[src/rtl/delay_sched_pkg.sv]
// rtl/delay_sched_pkg.sv - shared types, defaults and helpers for the delay scheduler
package delay_sched_pkg;

    localparam int NREQ_DEF  = 4;
    localparam int CBITS_DEF = 10;
    localparam int ONEHOT_W  = 32;

    typedef enum logic {
        S_IDLE  = 1'b0,
        S_COUNT = 1'b1
    } state_t;

    // Callers narrow the result to their own requester count.
    function automatic logic [ONEHOT_W-1:0] onehot(input int unsigned idx);
        return ONEHOT_W'(1) << idx;
    endfunction

endpackage

[src/rtl/delay_sched_rr_arb.sv]
// rtl/delay_sched_rr_arb.sv - combinational round-robin picker starting at ptr
module delay_sched_rr_arb #(
    parameter int NREQ = 4,
    parameter int IDW  = $clog2(NREQ)
) (
    input  logic [NREQ-1:0] req,
    input  logic [IDW-1:0]  ptr,
    output logic            valid,
    output logic [IDW-1:0]  winner
);

    int idx;

    always_comb begin
        valid  = 1'b0;
        winner = '0;
        idx    = 0;
        for (int i = 0; i < NREQ; i++) begin
            idx = int'(ptr) + i;
            if (idx >= NREQ) idx = idx - NREQ;
            if (!valid && req[idx]) begin
                valid  = 1'b1;
                winner = IDW'(idx);
            end
        end
    end

endmodule

[src/rtl/delay_sched.sv]
// rtl/delay_sched.sv - shares one down-counter among requesters, one delayed done pulse per grant
module delay_sched
    import delay_sched_pkg::*;
#(
    parameter int NREQ  = NREQ_DEF,
    parameter int CBITS = CBITS_DEF,
    parameter int IDW   = $clog2(NREQ)
) (
    input  logic                  clk,
    input  logic                  rst,
    input  logic [NREQ-1:0]       req,
    input  logic [NREQ*CBITS-1:0] delay,
    output logic [NREQ-1:0]       gnt,
    output logic [NREQ-1:0]       done,
    output logic                  busy,
    output logic [IDW-1:0]        cur_id
);

    state_t           state_q, state_d;
    logic [CBITS-1:0] cnt_q, cnt_d;
    logic [IDW-1:0]   ptr_q, ptr_d;
    logic [NREQ-1:0]  gnt_q, gnt_d;
    logic [NREQ-1:0]  done_q, done_d;
    logic             busy_q, busy_d;
    logic [IDW-1:0]   cur_id_q, cur_id_d;

    logic             arb_valid;
    logic [IDW-1:0]   arb_winner;
    logic [CBITS-1:0] delay_arr [NREQ];

    for (genvar i = 0; i < NREQ; i++) begin : g_unpack
        assign delay_arr[i] = delay[i*CBITS +: CBITS];
    end

    delay_sched_rr_arb #(.NREQ(NREQ), .IDW(IDW)) u_arb (
        .req    (req),
        .ptr    (ptr_q),
        .valid  (arb_valid),
        .winner (arb_winner)
    );

    always_comb begin
        state_d  = state_q;
        cnt_d    = cnt_q;
        ptr_d    = ptr_q;
        busy_d   = busy_q;
        cur_id_d = cur_id_q;
        gnt_d    = '0;
        done_d   = '0;
        case (state_q)
            S_IDLE: begin
                if (arb_valid) begin
                    gnt_d    = NREQ'(onehot(32'(arb_winner)));
                    cur_id_d = arb_winner;
                    cnt_d    = delay_arr[arb_winner];
                    ptr_d    = (arb_winner == IDW'(NREQ-1)) ? '0 : arb_winner + 1'b1;
                    busy_d   = 1'b1;
                    state_d  = S_COUNT;
                end
            end
            default: begin
                // Counter saturates at zero; the zero cycle itself issues done.
                if (cnt_q != '0) begin
                    cnt_d = cnt_q - CBITS'(1);
                end else begin
                    done_d  = NREQ'(onehot(32'(cur_id_q)));
                    busy_d  = 1'b0;
                    state_d = S_IDLE;
                end
            end
        endcase
    end

    always_ff @(posedge clk) begin
        if (rst) begin
            state_q  <= S_IDLE;
            cnt_q    <= '0;
            ptr_q    <= '0;
            gnt_q    <= '0;
            done_q   <= '0;
            busy_q   <= 1'b0;
            cur_id_q <= '0;
        end else begin
            state_q  <= state_d;
            cnt_q    <= cnt_d;
            ptr_q    <= ptr_d;
            gnt_q    <= gnt_d;
            done_q   <= done_d;
            busy_q   <= busy_d;
            cur_id_q <= cur_id_d;
        end
    end

    assign gnt    = gnt_q;
    assign done   = done_q;
    assign busy   = busy_q;
    assign cur_id = cur_id_q;

endmodule

[config.mk]
export PLATFORM = asap7
export DESIGN_NAME = delay_sched
export DESIGN_NICKNAME = d
export VERILOG_FILES = /design/src/rtl/delay_sched_pkg.sv /design/src/rtl/delay_sched_rr_arb.sv /design/src/rtl/delay_sched.sv
export SDC_FILE = /design/constraint.sdc
export NUM_CORES = 1
export LEC_CHECK = 0
export BUFFER_PORTS_ARGS = -buffer_cell BUFx2_ASAP7_75t_R
export CORE_ASPECT_RATIO = 1.4
export CORE_UTILIZATION = 40
export CORNER = WC
export CTS_BUF_LIST = BUFx2_ASAP7_75t_R
export CTS_CLUSTER_SIZE = 40
export DETAILED_ROUTE_END_ITERATION = 7
export RECOVER_POWER = 25
export SLEW_MARGIN = 20
export SYNTH_ARGS = -nofsm -noshare
export SYNTH_HDL_FRONTEND = slang
export SYNTH_SLANG_ARGS = --single-unit
[constraint.sdc]
# times in ps, capacitances in fF
create_clock -name clk -period 700 [get_ports clk]
set_input_delay 35 -clock clk [delete_from_list [all_inputs] [get_ports clk]]
set_output_delay 35 -clock clk [all_outputs]
set_load 0.5 [all_outputs]
==> results of run 1 <==
## routing by layer
metal | up-vias | share of wire [%]
M1 | 854 | -
M2 | 1044 | 39
M3 | 109 | 47
M4 | 28 | 7.4
M5 | 0 | 5.8
M6 | 0 | 0
M7 | - | 0
## power by group through the flow
stage	registers, mW	logic [mW]	clock network [mW]
after detailed placement	0.0519	0.0641	0
after CTS	0.0505	0.0643	0.0147
final	0.0504	0.0641	0.0143
after floorplan	0.0504	0.0590	0
after global placement	0.0518	0.0642	0
after global routing	0.0511	0.0674	0.0155
## area by class of cell
| class | instances | area share [%] |
|---|---|---|
| Multi-Input combinational cell | 145 | 52.5 |
| Sequential cell | 24 | 22.9 |
| Inverter | 23 | 3.34 |
| Tap cell | 68 | 6.49 |
| Timing Repair Buffer | 58 | 13.8 |
| Clock buffer | 3 | 0.715 |
| Clock inverter | 1 | 0.238 |
## stage by stage
| stage | instances | power, mW | hold slack [ps] | worst slack, ps | util, % |
|---|---|---|---|---|---|
| after CTS | 322 | 0.130 | 15.3 | 181 | 49.3 |
| after global routing | 322 | 0.134 | 14.8 | 152 | 49.3 |
| after floorplan | 211 | 0.109 | 45.1 | 237 | - |
| final | 322 | 0.129 | 17.3 | 179 | 49.3 |
| after detailed placement | 318 | 0.116 | 96.6 | 195 | 48.9 |
| after global placement | 318 | 0.116 | 95.6 | 202 | 48.9 |
## cells in the final DEF (no fill, tap or decap)
cell / count
AND2x2: 5
AND3x1: 16
AND3x2: 1
AND4x1: 7
AND4x2: 1
AND5x1: 4
AND5x2: 1
AO21x1: 10
AO221x1: 5
AO31x2: 4
AOI21x1: 4
AOI221x1: 2
BUFx2: 61
DFFHQNx1: 24
INVx1: 22
INVx2: 1
INVx3: 1
NAND2x1: 2
NAND3x2: 1
NOR2x1: 4
OA211x2: 10
OA21x2: 11
OAI21x1: 14
OR2x2: 1
OR3x1: 28
OR4x1: 7
XNOR2x2: 2
XOR2x2: 5
## how the worst max path moves through the flow
| stage | depth (start not counted) | slack (ps) | startpoint | to |
|---|---|---|---|---|
| 2_1_floorplan | 7 | 237 | ptr_q[1]$_SDFFE_PP0P_ | cnt_q[4]$_SDFFE_PP0P_ |
| 3_3_place_gp | 6 | 202 | ptr_q[0]$_SDFFE_PP0P_ | cnt_q[2]$_SDFFE_PP0P_ |
| 3_5_place_dp | 6 | 195 | ptr_q[0]$_SDFFE_PP0P_ | cnt_q[4]$_SDFFE_PP0P_ |
| 4_1_cts | 6 | 181 | ptr_q[0]$_SDFFE_PP0P_ | cnt_q[4]$_SDFFE_PP0P_ |
| 5_1_grt | 6 | 152 | ptr_q[0]$_SDFFE_PP0P_ | cnt_q[3]$_SDFFE_PP0P_ |
| 6_report | 6 | 179 | ptr_q[0]$_SDFFE_PP0P_ | cnt_q[4]$_SDFFE_PP0P_ |
## critical path, stage by stage, from the launching register on
cell	delay [ps]
DFFHQNx1	120
AND3x1	53
AOI221x1	68
NAND3x2	118
OR3x1	46
AND5x1	58
OA21x2	34
## cell families (layout without fill, tap and decap cells)
family	count (synthesis)	count (layout)	share of synthesized area [%]
and+or+nand+nor	78	78	29.5
xor gates and xnor gates	7	7	4.36
AOI/OAI and AO/OA	60	60	28.5
DFF	24	24	27.2
buffers and inverters	42	85	10.4
## sequential cells by signal (all words and copies together), names as in the netlist
signal,count
busy,1
done,4
cur_id,2
ptr_q,2
cnt_q,10
state_q,1
gnt,4
==> flow_summary.html, run 1 <==
<table>
<tr><th>Metric</th><th>Value</th></tr>
<tr><th colspan="2">Run status</th></tr>
<tr><td>Run status</td><td>finished, final reports clean</td></tr>
<tr><th colspan="2">STA</th></tr>
<tr><td>Setup total negative slack</td><td>0 ps</td></tr>
<tr><td>Endpoints failing hold</td><td>0</td></tr>
<tr><td>Final min period</td><td>521 ps</td></tr>
<tr><td>Clock Skews</td><td>between 7 and 8 ps</td></tr>
<tr><td>FMAX</td><td>1920 MHz</td></tr>
<tr><td>Final critical-path share of the clock period</td><td>74.4%</td></tr>
<tr><td>Transition at the pin with the smallest max-transition slack</td><td>184 ps</td></tr>
<tr><td>Normalized max-slew margin</td><td>between 40% and 50%</td></tr>
<tr><td>Final count of pins violating max slew</td><td>0</td></tr>
<tr><td>Final setup vio count</td><td>0</td></tr>
<tr><td>RSZ-0062 raised after global routing</td><td>false</td></tr>
<tr><th colspan="2">Pwr</th></tr>
<tr><td>Switching share of total power</td><td>35.4%</td></tr>
<tr><td>Proportion of power drawn by flip-flops and latches</td><td>39.2%</td></tr>
<tr><td>Peak supply drop</td><td>0.772 mV</td></tr>
<tr><td>Sw power</td><td>roughly 46 uW</td></tr>
<tr><td>Clk network pwr share</td><td>between 10% and 20%</td></tr>
<tr><td>Static power due to leakage</td><td>326 nW</td></tr>
<tr><td>Portion of total power attributed to combinational logic</td><td>49.7%</td></tr>
<tr><td>Power per standard cell area</td><td>4210 nW/um^2</td></tr>
<tr><td>Internal power consumption</td><td>between 80 and 90 uW</td></tr>
<tr><th colspan="2">Synth</th></tr>
<tr><td>Leading cell types by total area after synthesis</td><td>DFFHQNx1, OR3x1, OAI21x1</td></tr>
<tr><td>Yosys Warn Count</td><td>1</td></tr>
<tr><td>Cell types with the highest counts after synthesis</td><td>OR3x1, DFFHQNx1, INVx1</td></tr>
<tr><td>Sequential area share after synthesis</td><td>a little over a quarter</td></tr>
<tr><td>Most common cell in the netlist</td><td>OR3x1</td></tr>
<tr><td>Flip-flop and latch count after synthesis</td><td>24</td></tr>
<tr><td>Synth top area share</td><td>27.2%</td></tr>
<tr><td>Mean instance size in the synthesized netlist</td><td>0.122 sq um</td></tr>
<tr><td>Net count of the mapped netlist</td><td>257</td></tr>
<tr><td>Library cells used by synthesis</td><td>29</td></tr>
<tr><td>Netlist area before placement</td><td>25.7 sq um</td></tr>
<tr><td>Instance count of the mapped netlist</td><td>211</td></tr>
<tr><td>Dominant synthesized flop cell</td><td>DFFHQNx1</td></tr>
<tr><td>Fraction of registers with async set/reset</td><td>0%</td></tr>
<tr><td>Area leader, netlist</td><td>DFFHQNx1</td></tr>
<tr><th colspan="2">Critical path</th></tr>
<tr><td>RR Startpoint</td><td>ptr_q[0]$_SDFFE_PP0P_</td></tr>
<tr><td>Critical Setup Path Class</td><td>reg -&gt; reg</td></tr>
<tr><td>R2R setup slack</td><td>179 ps</td></tr>
<tr><td>Category of the worst setup path capture point</td><td>register</td></tr>
<tr><td>Setup crit start kind</td><td>register</td></tr>
<tr><td>Arrival time reported for the critical path endpoint</td><td>578 ps</td></tr>
<tr><td>CP max FO</td><td>22</td></tr>
<tr><td>Worst path required time</td><td>approximately 760 ps</td></tr>
<tr><td>Worst r2r dst</td><td>cnt_q[4]$_SDFFE_PP0P_</td></tr>
<tr><td>Logic depth of the worst register-to-register path</td><td>6</td></tr>
<tr><th colspan="2">Cells and area</th></tr>
<tr><td>Number of inserted diodes</td><td>0</td></tr>
<tr><td>Fraction of final layout cells sized beyond drive strength 1</td><td>41.3%</td></tr>
<tr><td>Total Nets Final</td><td>301</td></tr>
<tr><td>FF+latch area</td><td>7.00 sq um</td></tr>
<tr><td>Number of fill cells in the layout</td><td>360</td></tr>
<tr><td>Layout Cell Area excl Fill</td><td>30.6 sq um</td></tr>
<tr><td>Area of the multi-input gates</td><td>16.1 sq um</td></tr>
<tr><td>Layout-stage area growth over the synthesis result</td><td>18.8%</td></tr>
<tr><th colspan="2">Global route</th></tr>
<tr><td>GR Util M3</td><td>between 10% and 20%</td></tr>
<tr><td>First-pass GRT wire length</td><td>913 microns</td></tr>
<tr><td>Via count of the first global-routing pass</td><td>slightly above 2000</td></tr>
<tr><td>Pin count of the biggest net entering global routing</td><td>27</td></tr>
<tr><td>GRT Residual Overflow</td><td>0</td></tr>
<tr><td>GR Util All Layers</td><td>6.89%</td></tr>
<tr><td>M2 Use GR</td><td>14.9%</td></tr>
<tr><td>GRT busiest layer</td><td>M2</td></tr>
<tr><td>Global-route M4 utilization</td><td>2.09%</td></tr>
<tr><th colspan="2">Detailed routing</th></tr>
<tr><td>M4 wirelength from detailed routing</td><td>approximately 41 microns</td></tr>
<tr><td>Number of nets with antenna violations after routing</td><td>0</td></tr>
<tr><td>Number of detailed-route iterations in the first pass</td><td>3</td></tr>
<tr><td>M3 Wirelength</td><td>between 200 and 300 microns</td></tr>
<tr><td>Overall via count from detail_route</td><td>2035</td></tr>
<tr><td>Routed length per placed instance</td><td>1.72 microns</td></tr>
<tr><td>Avg Vias per Cell</td><td>6.32</td></tr>
<tr><td>Iteration-0 DRC Markers</td><td>66</td></tr>
<tr><td>M2 WL</td><td>218 microns</td></tr>
<tr><td>Detailed-route DRC error count</td><td>0</td></tr>
<tr><td>WL final</td><td>554 microns</td></tr>
<tr><th colspan="2">Clocking</th></tr>
<tr><td>Total of cells resized after clock tree synthesis</td><td>0</td></tr>
<tr><td>Max clock buf depth</td><td>2</td></tr>
<tr><td>CTS Buf Count</td><td>3</td></tr>
<tr><td>TritonCTS sink count</td><td>24</td></tr>
<tr><td>Level count of the clock H-tree</td><td>1</td></tr>
<tr><td>Cell at the root of the clock tree</td><td>BUFx2</td></tr>
<tr><td>Clock tree from TritonCTS</td><td>done</td></tr>
<tr><td>Clock input transition at the sequential cells of the worst setup and hold paths</td><td>68 ps</td></tr>
<tr><td>Post-CTS setup buffer count</td><td>0</td></tr>
<tr><td># hold bufs at CTS</td><td>0</td></tr>
<tr><td>Worst-Skew Late Latency</td><td>75 ps</td></tr>
<tr><th colspan="2">Placed design</th></tr>
<tr><td>Cell area after placement</td><td>slightly above 30 sq um</td></tr>
<tr><td>Port buffer count</td><td>56</td></tr>
<tr><td>Estimated wirelength of the detail-placed design</td><td>approximately 450 microns</td></tr>
<tr><td>Routability Congestion</td><td>0.522</td></tr>
<tr><th colspan="2">Flow run</th></tr>
<tr><td>Number of max-cap violations</td><td>0</td></tr>
<tr><th colspan="2">Min path</th></tr>
<tr><td>Class of the tightest hold or removal check</td><td>in -&gt; reg</td></tr>
<tr><td>Hold path startpoint</td><td>rst</td></tr>
<tr><td>Worst Hold End</td><td>cur_id[0]$_SDFFE_PP0P_</td></tr>
<tr><td>Min-Delay Path Depth</td><td>2</td></tr>
<tr><th colspan="2">Floorplanning</th></tr>
<tr><td>Boundary Pins</td><td>57</td></tr>
<tr><td>Initial Utilization</td><td>41.5%</td></tr>
<tr><td>Placement row count</td><td>34</td></tr>
<tr><td>Chip Height</td><td>11.5 microns</td></tr>
<tr><td>Area of the core</td><td>62.0 sq um</td></tr>
<tr><td>Horiz. Die Dim</td><td>between 8 and 9 microns</td></tr>
<tr><td>Die Area</td><td>101 sq um</td></tr>
</table>
No activity file was read; power rests on OpenSTA's default activity.
==> run 2, diff against run 1 <==
PLACE_DENSITY = 0.67   (was unset)
clock period = 428 ps   (was 700 ps; I/O delays follow)
==> run 2 against run 1 <==
  * The flow now finishes with violations (setup timing)
  * Critical path depth stayed put
  * Sequential power grew 53%
  * Clock-buffer cell count unchanged
==> flow_summary.html, run 2 (synthesized netlist as in run 1, its figures left out) <==
<table>
<tr><th>Metric</th><th>Value</th></tr>
<tr><th colspan="2">STA</th></tr>
<tr><td>Normalized max-slew margin</td><td>44.9%</td></tr>
<tr><td>Slack of the critical path</td><td>-21.3 ps</td></tr>
<tr><td>Transition at the pin with the smallest max-transition slack</td><td>176 ps</td></tr>
<tr><td>Final count of pins violating max slew</td><td>0</td></tr>
<tr><td>Clock Skews</td><td>6.92 ps</td></tr>
<tr><td>RSZ-0062 raised after global routing</td><td>true</td></tr>
<tr><td>Final critical-path share of the clock period</td><td>105%</td></tr>
<tr><td>FMAX</td><td>2230 MHz</td></tr>
<tr><td>Final setup vio count</td><td>12</td></tr>
<tr><td>Endpoints failing hold</td><td>0</td></tr>
<tr><td>Final min period</td><td>between 400 and 500 ps</td></tr>
<tr><th colspan="2">Pwr</th></tr>
<tr><td>Proportion of power drawn by flip-flops and latches</td><td>33.7%</td></tr>
<tr><td>Portion of total power attributed to combinational logic</td><td>a little under three fifths</td></tr>
<tr><td>Switching share of total power</td><td>34.9%</td></tr>
<tr><td>Internal power consumption</td><td>149 uW</td></tr>
<tr><td>Power per standard cell area</td><td>6830 nW/um^2</td></tr>
<tr><td>Sw power</td><td>79.9 uW</td></tr>
<tr><td>Clk network pwr share</td><td>10.3%</td></tr>
<tr><td>Peak supply drop</td><td>about 1.6 mV</td></tr>
<tr><td>Overall power consumption</td><td>approximately 230 uW</td></tr>
<tr><td>Static power due to leakage</td><td>around 370 nW</td></tr>
<tr><th colspan="2">Floorplanning</th></tr>
<tr><td>Area of the core</td><td>a little over 60 sq um</td></tr>
<tr><td>Chip Height</td><td>11.5 microns</td></tr>
<tr><td>Initial Utilization</td><td>41.5%</td></tr>
<tr><td>Die Area</td><td>101 sq um</td></tr>
<tr><td>Boundary Pins</td><td>between 50 and 60</td></tr>
<tr><td>Horiz. Die Dim</td><td>8.78 microns</td></tr>
<tr><td>Placement row count</td><td>34</td></tr>
<tr><th colspan="2">Critical path</th></tr>
<tr><td>List of cells traversed by the critical path</td><td>BUFx3 -&gt; OR4x2 -&gt; NAND3x2 -&gt; OR3x1 -&gt; AND5x1 -&gt; OA21x2</td></tr>
<tr><td>Cell at the slowest stage of the critical path</td><td>DFFHQNx1</td></tr>
<tr><td>Crit-path max cell delay</td><td>110 ps</td></tr>
<tr><td>Arrival time reported for the critical path endpoint</td><td>around 510 ps</td></tr>
<tr><td>Critical Setup Path Class</td><td>reg -&gt; reg</td></tr>
<tr><td>CP max FO</td><td>6</td></tr>
<tr><td>Worst path required time</td><td>485 ps</td></tr>
<tr><td>Category of the worst setup path capture point</td><td>register</td></tr>
<tr><td>Setup crit start kind</td><td>register</td></tr>
<tr><th colspan="2">Run status</th></tr>
<tr><td>Violated checks</td><td>setup timing</td></tr>
<tr><td>Run status</td><td>complete, but fails checks</td></tr>
<tr><th colspan="2">Cells and area</th></tr>
<tr><td>Fraction of final layout cells sized beyond drive strength 1</td><td>47.5%</td></tr>
<tr><td>Fraction of the core area covered by cells at the end of the flow</td><td>54.1%</td></tr>
<tr><td>Total Nets Final</td><td>327</td></tr>
<tr><td>Layout Cell Area excl Fill</td><td>33.5 sq um</td></tr>
<tr><td>Layout-stage area growth over the synthesis result</td><td>30.4%</td></tr>
<tr><td>Post-route insts no fill</td><td>348</td></tr>
<tr><td>Leading cell types in the layout, fill and taps excluded</td><td>BUFx2, OR3x1, DFFHQNx1</td></tr>
<tr><td>Number of inserted diodes</td><td>0</td></tr>
<tr><td>Number of flip-flops under the largest register name</td><td>10</td></tr>
<tr><td>Register containing the most flip-flops in the final layout</td><td>cnt_q</td></tr>
<tr><td>Most common library cell in the layout ignoring fill and taps</td><td>BUFx2</td></tr>
<tr><th colspan="2">Clocking</th></tr>
<tr><td>Worst-Skew Late Latency</td><td>75 ps</td></tr>
<tr><td>Level count of the clock H-tree</td><td>1</td></tr>
<tr><td>Clock tree from TritonCTS</td><td>done</td></tr>
<tr><td>TritonCTS sink count</td><td>24</td></tr>
<tr><td>Clock input transition at the sequential cells of the worst setup and hold paths</td><td>between 60 and 70 ps</td></tr>
<tr><td>CTS Buf Count</td><td>3</td></tr>
<tr><td>Max clock buf depth</td><td>2</td></tr>
<tr><td>Cell at the root of the clock tree</td><td>BUFx2</td></tr>
<tr><th colspan="2">Detailed routing</th></tr>
<tr><td>Overall via count from detail_route</td><td>2215</td></tr>
<tr><td>Number of nets with antenna violations after routing</td><td>0</td></tr>
<tr><td>Number of detailed-route iterations in the first pass</td><td>4</td></tr>
<tr><td>Avg Vias per Cell</td><td>~6.4</td></tr>
<tr><td>Detailed-route DRC error count</td><td>0</td></tr>
<tr><td>WL final</td><td>594 microns</td></tr>
<tr><td>Routed length per placed instance</td><td>1.71 microns</td></tr>
<tr><td>Iteration-0 DRC Markers</td><td>59</td></tr>
<tr><th colspan="2">Placed design</th></tr>
<tr><td>Estimated wirelength of the detail-placed design</td><td>about 460 microns</td></tr>
<tr><td>Placed cell count</td><td>roughly 340</td></tr>
<tr><td>Cell area after placement</td><td>~32 sq um</td></tr>
<tr><td>Port buffer count</td><td>56</td></tr>
<tr><td>Routability Congestion</td><td>0.541</td></tr>
<tr><th colspan="2">Global route</th></tr>
<tr><td>Via count of the first global-routing pass</td><td>~2200</td></tr>
<tr><td>GRT Residual Overflow</td><td>0</td></tr>
<tr><td>First-pass GRT wire length</td><td>979 microns</td></tr>
<tr><td>Pin count of the biggest net entering global routing</td><td>22</td></tr>
<tr><td>GR Util All Layers</td><td>7.42%</td></tr>
<tr><th colspan="2">Min path</th></tr>
<tr><td>Class of the tightest hold or removal check</td><td>in -&gt; reg</td></tr>
<tr><th colspan="2">Flow run</th></tr>
<tr><td>Number of max-cap violations</td><td>0</td></tr>
</table>
## run 2: routing by layer
layer,vias to the layer above,global-route usage [%],wire length [microns]
M7,-,0,0
M4,32,2.22,40
M5,0,3.56,38
M3,101,16.7,311
M6,0,0,0
M1,908,-,-
M2,1174,13.3,204
## run 2: worst max-delay path, delay by kind of cell, from the launching register on
family | cells | cell delay, ps
AOI/OAI and AO/OA | 1 | 34
and+or+nand+nor | 4 | 244
DFF | 1 | 110
buffers and inverters | 1 | 41
## run 2: timing repair
item | in CTS | in global routing
hold buffers | 0 | 0
endpoints found under the setup margin | 10 | 14
setup buffers | 4 | 1
resized for setup | 10 | 2
pin swaps | 9 | 1
cloned | 2 | 0
## run 2: layout make-up
cell class,count,area (sq um)
inverter,23,1.02
timing repair buffer,82,6.43
clock buffer,3,0.219
clock inverter,1,0.0729
tap,68,1.98
sequential,24,7.00
fill,346,28.4
multi-input combinational,147,16.8
## run 2: worst paths after layout
check	startpoint	endpoint	slack [ps]	cells after the start
min	rst	cur_id[0]$_SDFFE_PP0P_	4	2
max	ptr_q[1]$_SDFFE_PP0P_	cnt_q[1]$_SDFFE_PP0P_	-21	6
max reg2reg	ptr_q[1]$_SDFFE_PP0P_	cnt_q[1]$_SDFFE_PP0P_	-21	6
min reg2reg	cur_id[1]$_SDFFE_PP0P_	done[0]$_SDFF_PP0_	95	1
## run 2: power by group through the flow
stage	Clock (mW)	Combinational, mW	Sequential (mW)
after floorplan	0	0.0965	0.0824
after global placement	0	0.121	0.0794
after detailed placement	0	0.122	0.0795
after CTS	0.0238	0.128	0.0772
after global routing	0.0254	0.135	0.0779
final	0.0236	0.128	0.0771
## run 2: metrics by stage
step                      hold WS (ps)  setup TNS, ps  setup WS, ps
after floorplan                   31.5           -271         -34.6
after global placement            94.6          -50.7         -12.4
after detailed placement          96.6           -103         -18.8
after CTS                         2.44           -167         -16.7
after global routing              2.82           -336         -35.4
final                             3.75           -213         -21.3
==> run 3, diff against run 2 <==
MAX_ROUTING_LAYER = M5   (was unset)
PLACE_DENSITY = 0.68   (was 0.67)
SYNTH_HIERARCHICAL = 1   (was unset)
SYNTH_MINIMUM_KEEP_SIZE = 0   (was unset)
==> run 3 against run 2 <==
  * The flow still finishes with violations (setup timing)
  * Clock power down 3%
  * Global-route usage up 2.2 points
  * Clock-buffer cell count unchanged
  * Maximum frequency down 12%
  * Critical endpoint is now cnt_q[4]$_SDFFE_PP0P_
  * Largest cell class unchanged
==> flow_summary.html, run 3 <==
<table>
<tr><th>Metric</th><th>Value</th></tr>
<tr><th colspan="2">Synth</th></tr>
<tr><td>Mean instance size in the synthesized netlist</td><td>0.110 sq um</td></tr>
<tr><td>Fraction of registers with async set/reset</td><td>0%</td></tr>
<tr><td>Leading cell types by total area after synthesis</td><td>DFFHQNx1, OA211x2, INVx1</td></tr>
<tr><td>Instance count of the mapped netlist</td><td>~220</td></tr>
<tr><td>Area leader, netlist</td><td>DFFHQNx1</td></tr>
<tr><td>Net count of the mapped netlist</td><td>264</td></tr>
<tr><td>Library cells used by synthesis</td><td>27</td></tr>
<tr><td>Netlist area before placement</td><td>23.9 sq um</td></tr>
<tr><td>Cell types with the highest counts after synthesis</td><td>INVx1, DFFHQNx1, AO21x1, NAND2x1, OA211x2</td></tr>
<tr><td>Sequential area share after synthesis</td><td>29.3%</td></tr>
<tr><td>Most common cell in the netlist</td><td>INVx1</td></tr>
<tr><td>Yosys Warn Count</td><td>33</td></tr>
<tr><td>Dominant synthesized flop cell</td><td>DFFHQNx1</td></tr>
<tr><td>Synth top area share</td><td>between 20 and 30%</td></tr>
<tr><td>Flip-flop and latch count after synthesis</td><td>24</td></tr>
<tr><th colspan="2">STA</th></tr>
<tr><td>Final min period</td><td>508 ps</td></tr>
<tr><td>Slack of the critical path</td><td>-80.0 ps</td></tr>
<tr><td>Smallest hold slack</td><td>2.27 ps</td></tr>
<tr><td>FMAX</td><td>1970 MHz</td></tr>
<tr><td>Clock Skews</td><td>between 9 and 10 ps</td></tr>
<tr><td>Final critical-path share of the clock period</td><td>119%</td></tr>
<tr><td>Setup total negative slack</td><td>-747 ps</td></tr>
<tr><td>Final count of pins violating max slew</td><td>0</td></tr>
<tr><td>RSZ-0062 raised after global routing</td><td>true</td></tr>
<tr><td>Endpoints failing hold</td><td>0</td></tr>
<tr><td>Final setup vio count</td><td>14</td></tr>
<tr><td>Normalized max-slew margin</td><td>65.4%</td></tr>
<tr><td>Transition at the pin with the smallest max-transition slack</td><td>111 ps</td></tr>
<tr><th colspan="2">Cells and area</th></tr>
<tr><td>Most common library cell in the layout ignoring fill and taps</td><td>BUFx2</td></tr>
<tr><td>Fraction of final layout cells sized beyond drive strength 1</td><td>50.2%</td></tr>
<tr><td>Total Nets Final</td><td>352</td></tr>
<tr><td>Number of inserted diodes</td><td>0</td></tr>
<tr><td>Layout Cell Area excl Fill</td><td>33.4 sq um</td></tr>
<tr><td>Fraction of the core area covered by cells at the end of the flow</td><td>57.9%</td></tr>
<tr><td>Layout-stage area growth over the synthesis result</td><td>39.7%</td></tr>
<tr><td>Leading cell types in the layout, fill and taps excluded</td><td>BUFx2, INVx1, DFFHQNx1</td></tr>
<tr><td>Number of flip-flops under the largest register name</td><td>10</td></tr>
<tr><td>Register containing the most flip-flops in the final layout</td><td>cnt_q</td></tr>
<tr><th colspan="2">Floorplanning</th></tr>
<tr><td>Initial Utilization</td><td>roughly two fifths</td></tr>
<tr><td>Die Area</td><td>95.1 sq um</td></tr>
<tr><td>Chip Height</td><td>11.1 microns</td></tr>
<tr><td>Area of the core</td><td>57.7 sq um</td></tr>
<tr><td>Horiz. Die Dim</td><td>8.53 microns</td></tr>
<tr><td>Placement row count</td><td>33</td></tr>
<tr><td>Boundary Pins</td><td>57</td></tr>
<tr><th colspan="2">Placed design</th></tr>
<tr><td>Estimated wirelength of the detail-placed design</td><td>428 microns</td></tr>
<tr><td>Cell area after placement</td><td>31.1 sq um</td></tr>
<tr><td>Port buffer count</td><td>56</td></tr>
<tr><td>Routability Congestion</td><td>~0.55</td></tr>
<tr><th colspan="2">Min path</th></tr>
<tr><td>Min-Delay Path Depth</td><td>3</td></tr>
<tr><td>Hold path startpoint</td><td>rst</td></tr>
<tr><td>Class of the tightest hold or removal check</td><td>in -&gt; reg</td></tr>
<tr><td>Worst Hold End</td><td>cnt_q[4]$_SDFFE_PP0P_</td></tr>
<tr><th colspan="2">Critical path</th></tr>
<tr><td>Arrival time reported for the critical path endpoint</td><td>564 ps</td></tr>
<tr><td>Critical Setup Path Class</td><td>reg -&gt; reg</td></tr>
<tr><td>Category of the worst setup path capture point</td><td>register</td></tr>
<tr><td>Logic depth of the worst register-to-register path</td><td>11</td></tr>
<tr><td>Cell at the slowest stage of the critical path</td><td>DFFHQNx1</td></tr>
<tr><td>Worst r2r dst</td><td>cnt_q[4]$_SDFFE_PP0P_</td></tr>
<tr><td>Crit-path max cell delay</td><td>98 ps</td></tr>
<tr><td>Setup crit start kind</td><td>register</td></tr>
<tr><td>List of cells traversed by the critical path</td><td>INVx2 -&gt; INVx2 -&gt; OR3x1 -&gt; OA211x2 -&gt; AOI21x1 -&gt; BUFx6f -&gt; NAND2x1 -&gt; OA211x2 -&gt; OR3x1 -&gt; OA21x2 -&gt; AOI21x1</td></tr>
<tr><td>RR Startpoint</td><td>ptr_q[0]$_SDFFE_PP0P_</td></tr>
<tr><td>CP max FO</td><td>6</td></tr>
<tr><td>R2R setup slack</td><td>-80 ps</td></tr>
<tr><td>Worst path required time</td><td>484 ps</td></tr>
<tr><th colspan="2">Global route</th></tr>
<tr><td>First-pass GRT wire length</td><td>889 microns</td></tr>
<tr><td>Pin count of the biggest net entering global routing</td><td>15</td></tr>
<tr><td>Via count of the first global-routing pass</td><td>about 2100</td></tr>
<tr><td>GR Util All Layers</td><td>under 10%</td></tr>
<tr><td>GRT Residual Overflow</td><td>0</td></tr>
<tr><th colspan="2">Clocking</th></tr>
<tr><td>Cell at the root of the clock tree</td><td>BUFx2</td></tr>
<tr><td>Max clock buf depth</td><td>2</td></tr>
<tr><td>Level count of the clock H-tree</td><td>1</td></tr>
<tr><td>Clock input transition at the sequential cells of the worst setup and hold paths</td><td>about 70 ps</td></tr>
<tr><td>Clock tree from TritonCTS</td><td>done</td></tr>
<tr><td>CTS Buf Count</td><td>3</td></tr>
<tr><td>Worst-Skew Late Latency</td><td>76 ps</td></tr>
<tr><td>TritonCTS sink count</td><td>24</td></tr>
<tr><th colspan="2">Pwr</th></tr>
<tr><td>Proportion of power drawn by flip-flops and latches</td><td>roughly 34%</td></tr>
<tr><td>Switching share of total power</td><td>~33%</td></tr>
<tr><td>Clk network pwr share</td><td>between 10 and 15%</td></tr>
<tr><td>Internal power consumption</td><td>137 uW</td></tr>
<tr><td>Static power due to leakage</td><td>just under 400 nW</td></tr>
<tr><td>Sw power</td><td>68.8 uW</td></tr>
<tr><td>Peak supply drop</td><td>1.42 mV</td></tr>
<tr><td>Power per standard cell area</td><td>6160 nW/um^2</td></tr>
<tr><td>Portion of total power attributed to combinational logic</td><td>between 50% and 60%</td></tr>
<tr><th colspan="2">Detailed routing</th></tr>
<tr><td>WL final</td><td>approximately 540 microns</td></tr>
<tr><td>Detailed-route DRC error count</td><td>0</td></tr>
<tr><td>Number of detailed-route iterations in the first pass</td><td>4</td></tr>
<tr><td>Overall via count from detail_route</td><td>2107</td></tr>
<tr><td>M4 wirelength from detailed routing</td><td>46 microns</td></tr>
<tr><td>Routed length per placed instance</td><td>1.44 microns</td></tr>
<tr><td>Avg Vias per Cell</td><td>5.68</td></tr>
<tr><td>Iteration-0 DRC Markers</td><td>20</td></tr>
<tr><td>M3 Wirelength</td><td>282 microns</td></tr>
<tr><td>M2 WL</td><td>182 microns</td></tr>
<tr><td>Number of nets with antenna violations after routing</td><td>0</td></tr>
<tr><th colspan="2">Run status</th></tr>
<tr><td>Run status</td><td>complete, but fails checks</td></tr>
<tr><td>Violated checks</td><td>setup timing</td></tr>
<tr><th colspan="2">Flow run</th></tr>
<tr><td>Number of max-cap violations</td><td>0</td></tr>
</table>
[run 3: area by class of cell]
class                      count  area (sq um)
clock buffer                   3         0.219
inverter                      44          2.00
timing repair buffer         100          8.47
fill                         325          24.3
sequential                    24          7.00
multi-input combinational    133          13.7
clock inverter                 1        0.0729
tap                           66          1.92
[run 3: cells by family after synthesis]
logic type | share of synthesized area, %
and+or+nand+nor | 23.0
DFF | 29.3
buffers and inverters | 14.1
AOI/OAI and AO/OA | 31.6
xor gates and xnor gates | 2.01
[run 3: metrics by stage]
| step | setup WS (ps) | power [mW] | instances |
|---|---|---|---|
| 6_report | -80.0 | 0.206 | 371 |
| 3_5_place_dp | -96.6 | 0.173 | 353 |
| 4_1_cts | -83.8 | 0.202 | 369 |
| 5_1_grt | -94.5 | 0.213 | 371 |
| 3_3_place_gp | -90.5 | 0.172 | 353 |
| 2_1_floorplan | -54.5 | 0.153 | 218 |
[run 3: layer usage]
layer	vias to the layer above	track usage [%]	share of wire, %
M1	904	-	-
M3	120	16.6	53
M6	0	-	0
M4	24	2.00	8.6
M2	1059	14.1	34
M7	-	-	0
M5	0	2.96	4.5
[run 3: critical path: cells and delay by family (launching register included)]
| kind | cells | cell delay [ps] |
|---|---|---|
| buffers and inverters | 3 | 83 |
| DFF | 1 | 98 |
| AOI/OAI and AO/OA | 5 | 207 |
| and+or+nand+nor | 3 | 100 |
[run 3: power groups by stage]
stage	clock, mW	combinational [mW]	sequential (mW)
2_1_floorplan	0	0.0802	0.0725
3_3_place_gp	0	0.101	0.0711
3_5_place_dp	0	0.102	0.0711
4_1_cts	0.0231	0.110	0.0689
5_1_grt	0.0246	0.119	0.0694
6_report	0.0229	0.114	0.0689
[run 3: timing repair]
item / CTS / global route
pin swaps: 19 / 12
endpoints found under the setup margin: 15 / 17
hold buffers: 1 / 0
setup buffers: 9 / 3
resized for setup: 12 / 10
endpoints found under the hold margin: 5 / 0
gates cloned: 2 / 0
[run 3: worst max-delay path by stage]
stage | from | end | slack, ps | cells past startpoint
floorplan | ptr_q[0]$_SDFFE_PP0P_ | cnt_q[7]$_SDFFE_PP0P_ | -55 | 11
global placement | ptr_q[0]$_SDFFE_PP0P_ | cnt_q[4]$_SDFFE_PP0P_ | -91 | 11
detailed placement | ptr_q[0]$_SDFFE_PP0P_ | cnt_q[4]$_SDFFE_PP0P_ | -97 | 11
CTS | ptr_q[0]$_SDFFE_PP0P_ | cnt_q[2]$_SDFFE_PP0P_ | -84 | 11
global route | ptr_q[0]$_SDFFE_PP0P_ | cnt_q[4]$_SDFFE_PP0P_ | -95 | 12
finish | ptr_q[0]$_SDFFE_PP0P_ | cnt_q[4]$_SDFFE_PP0P_ | -80 | 11
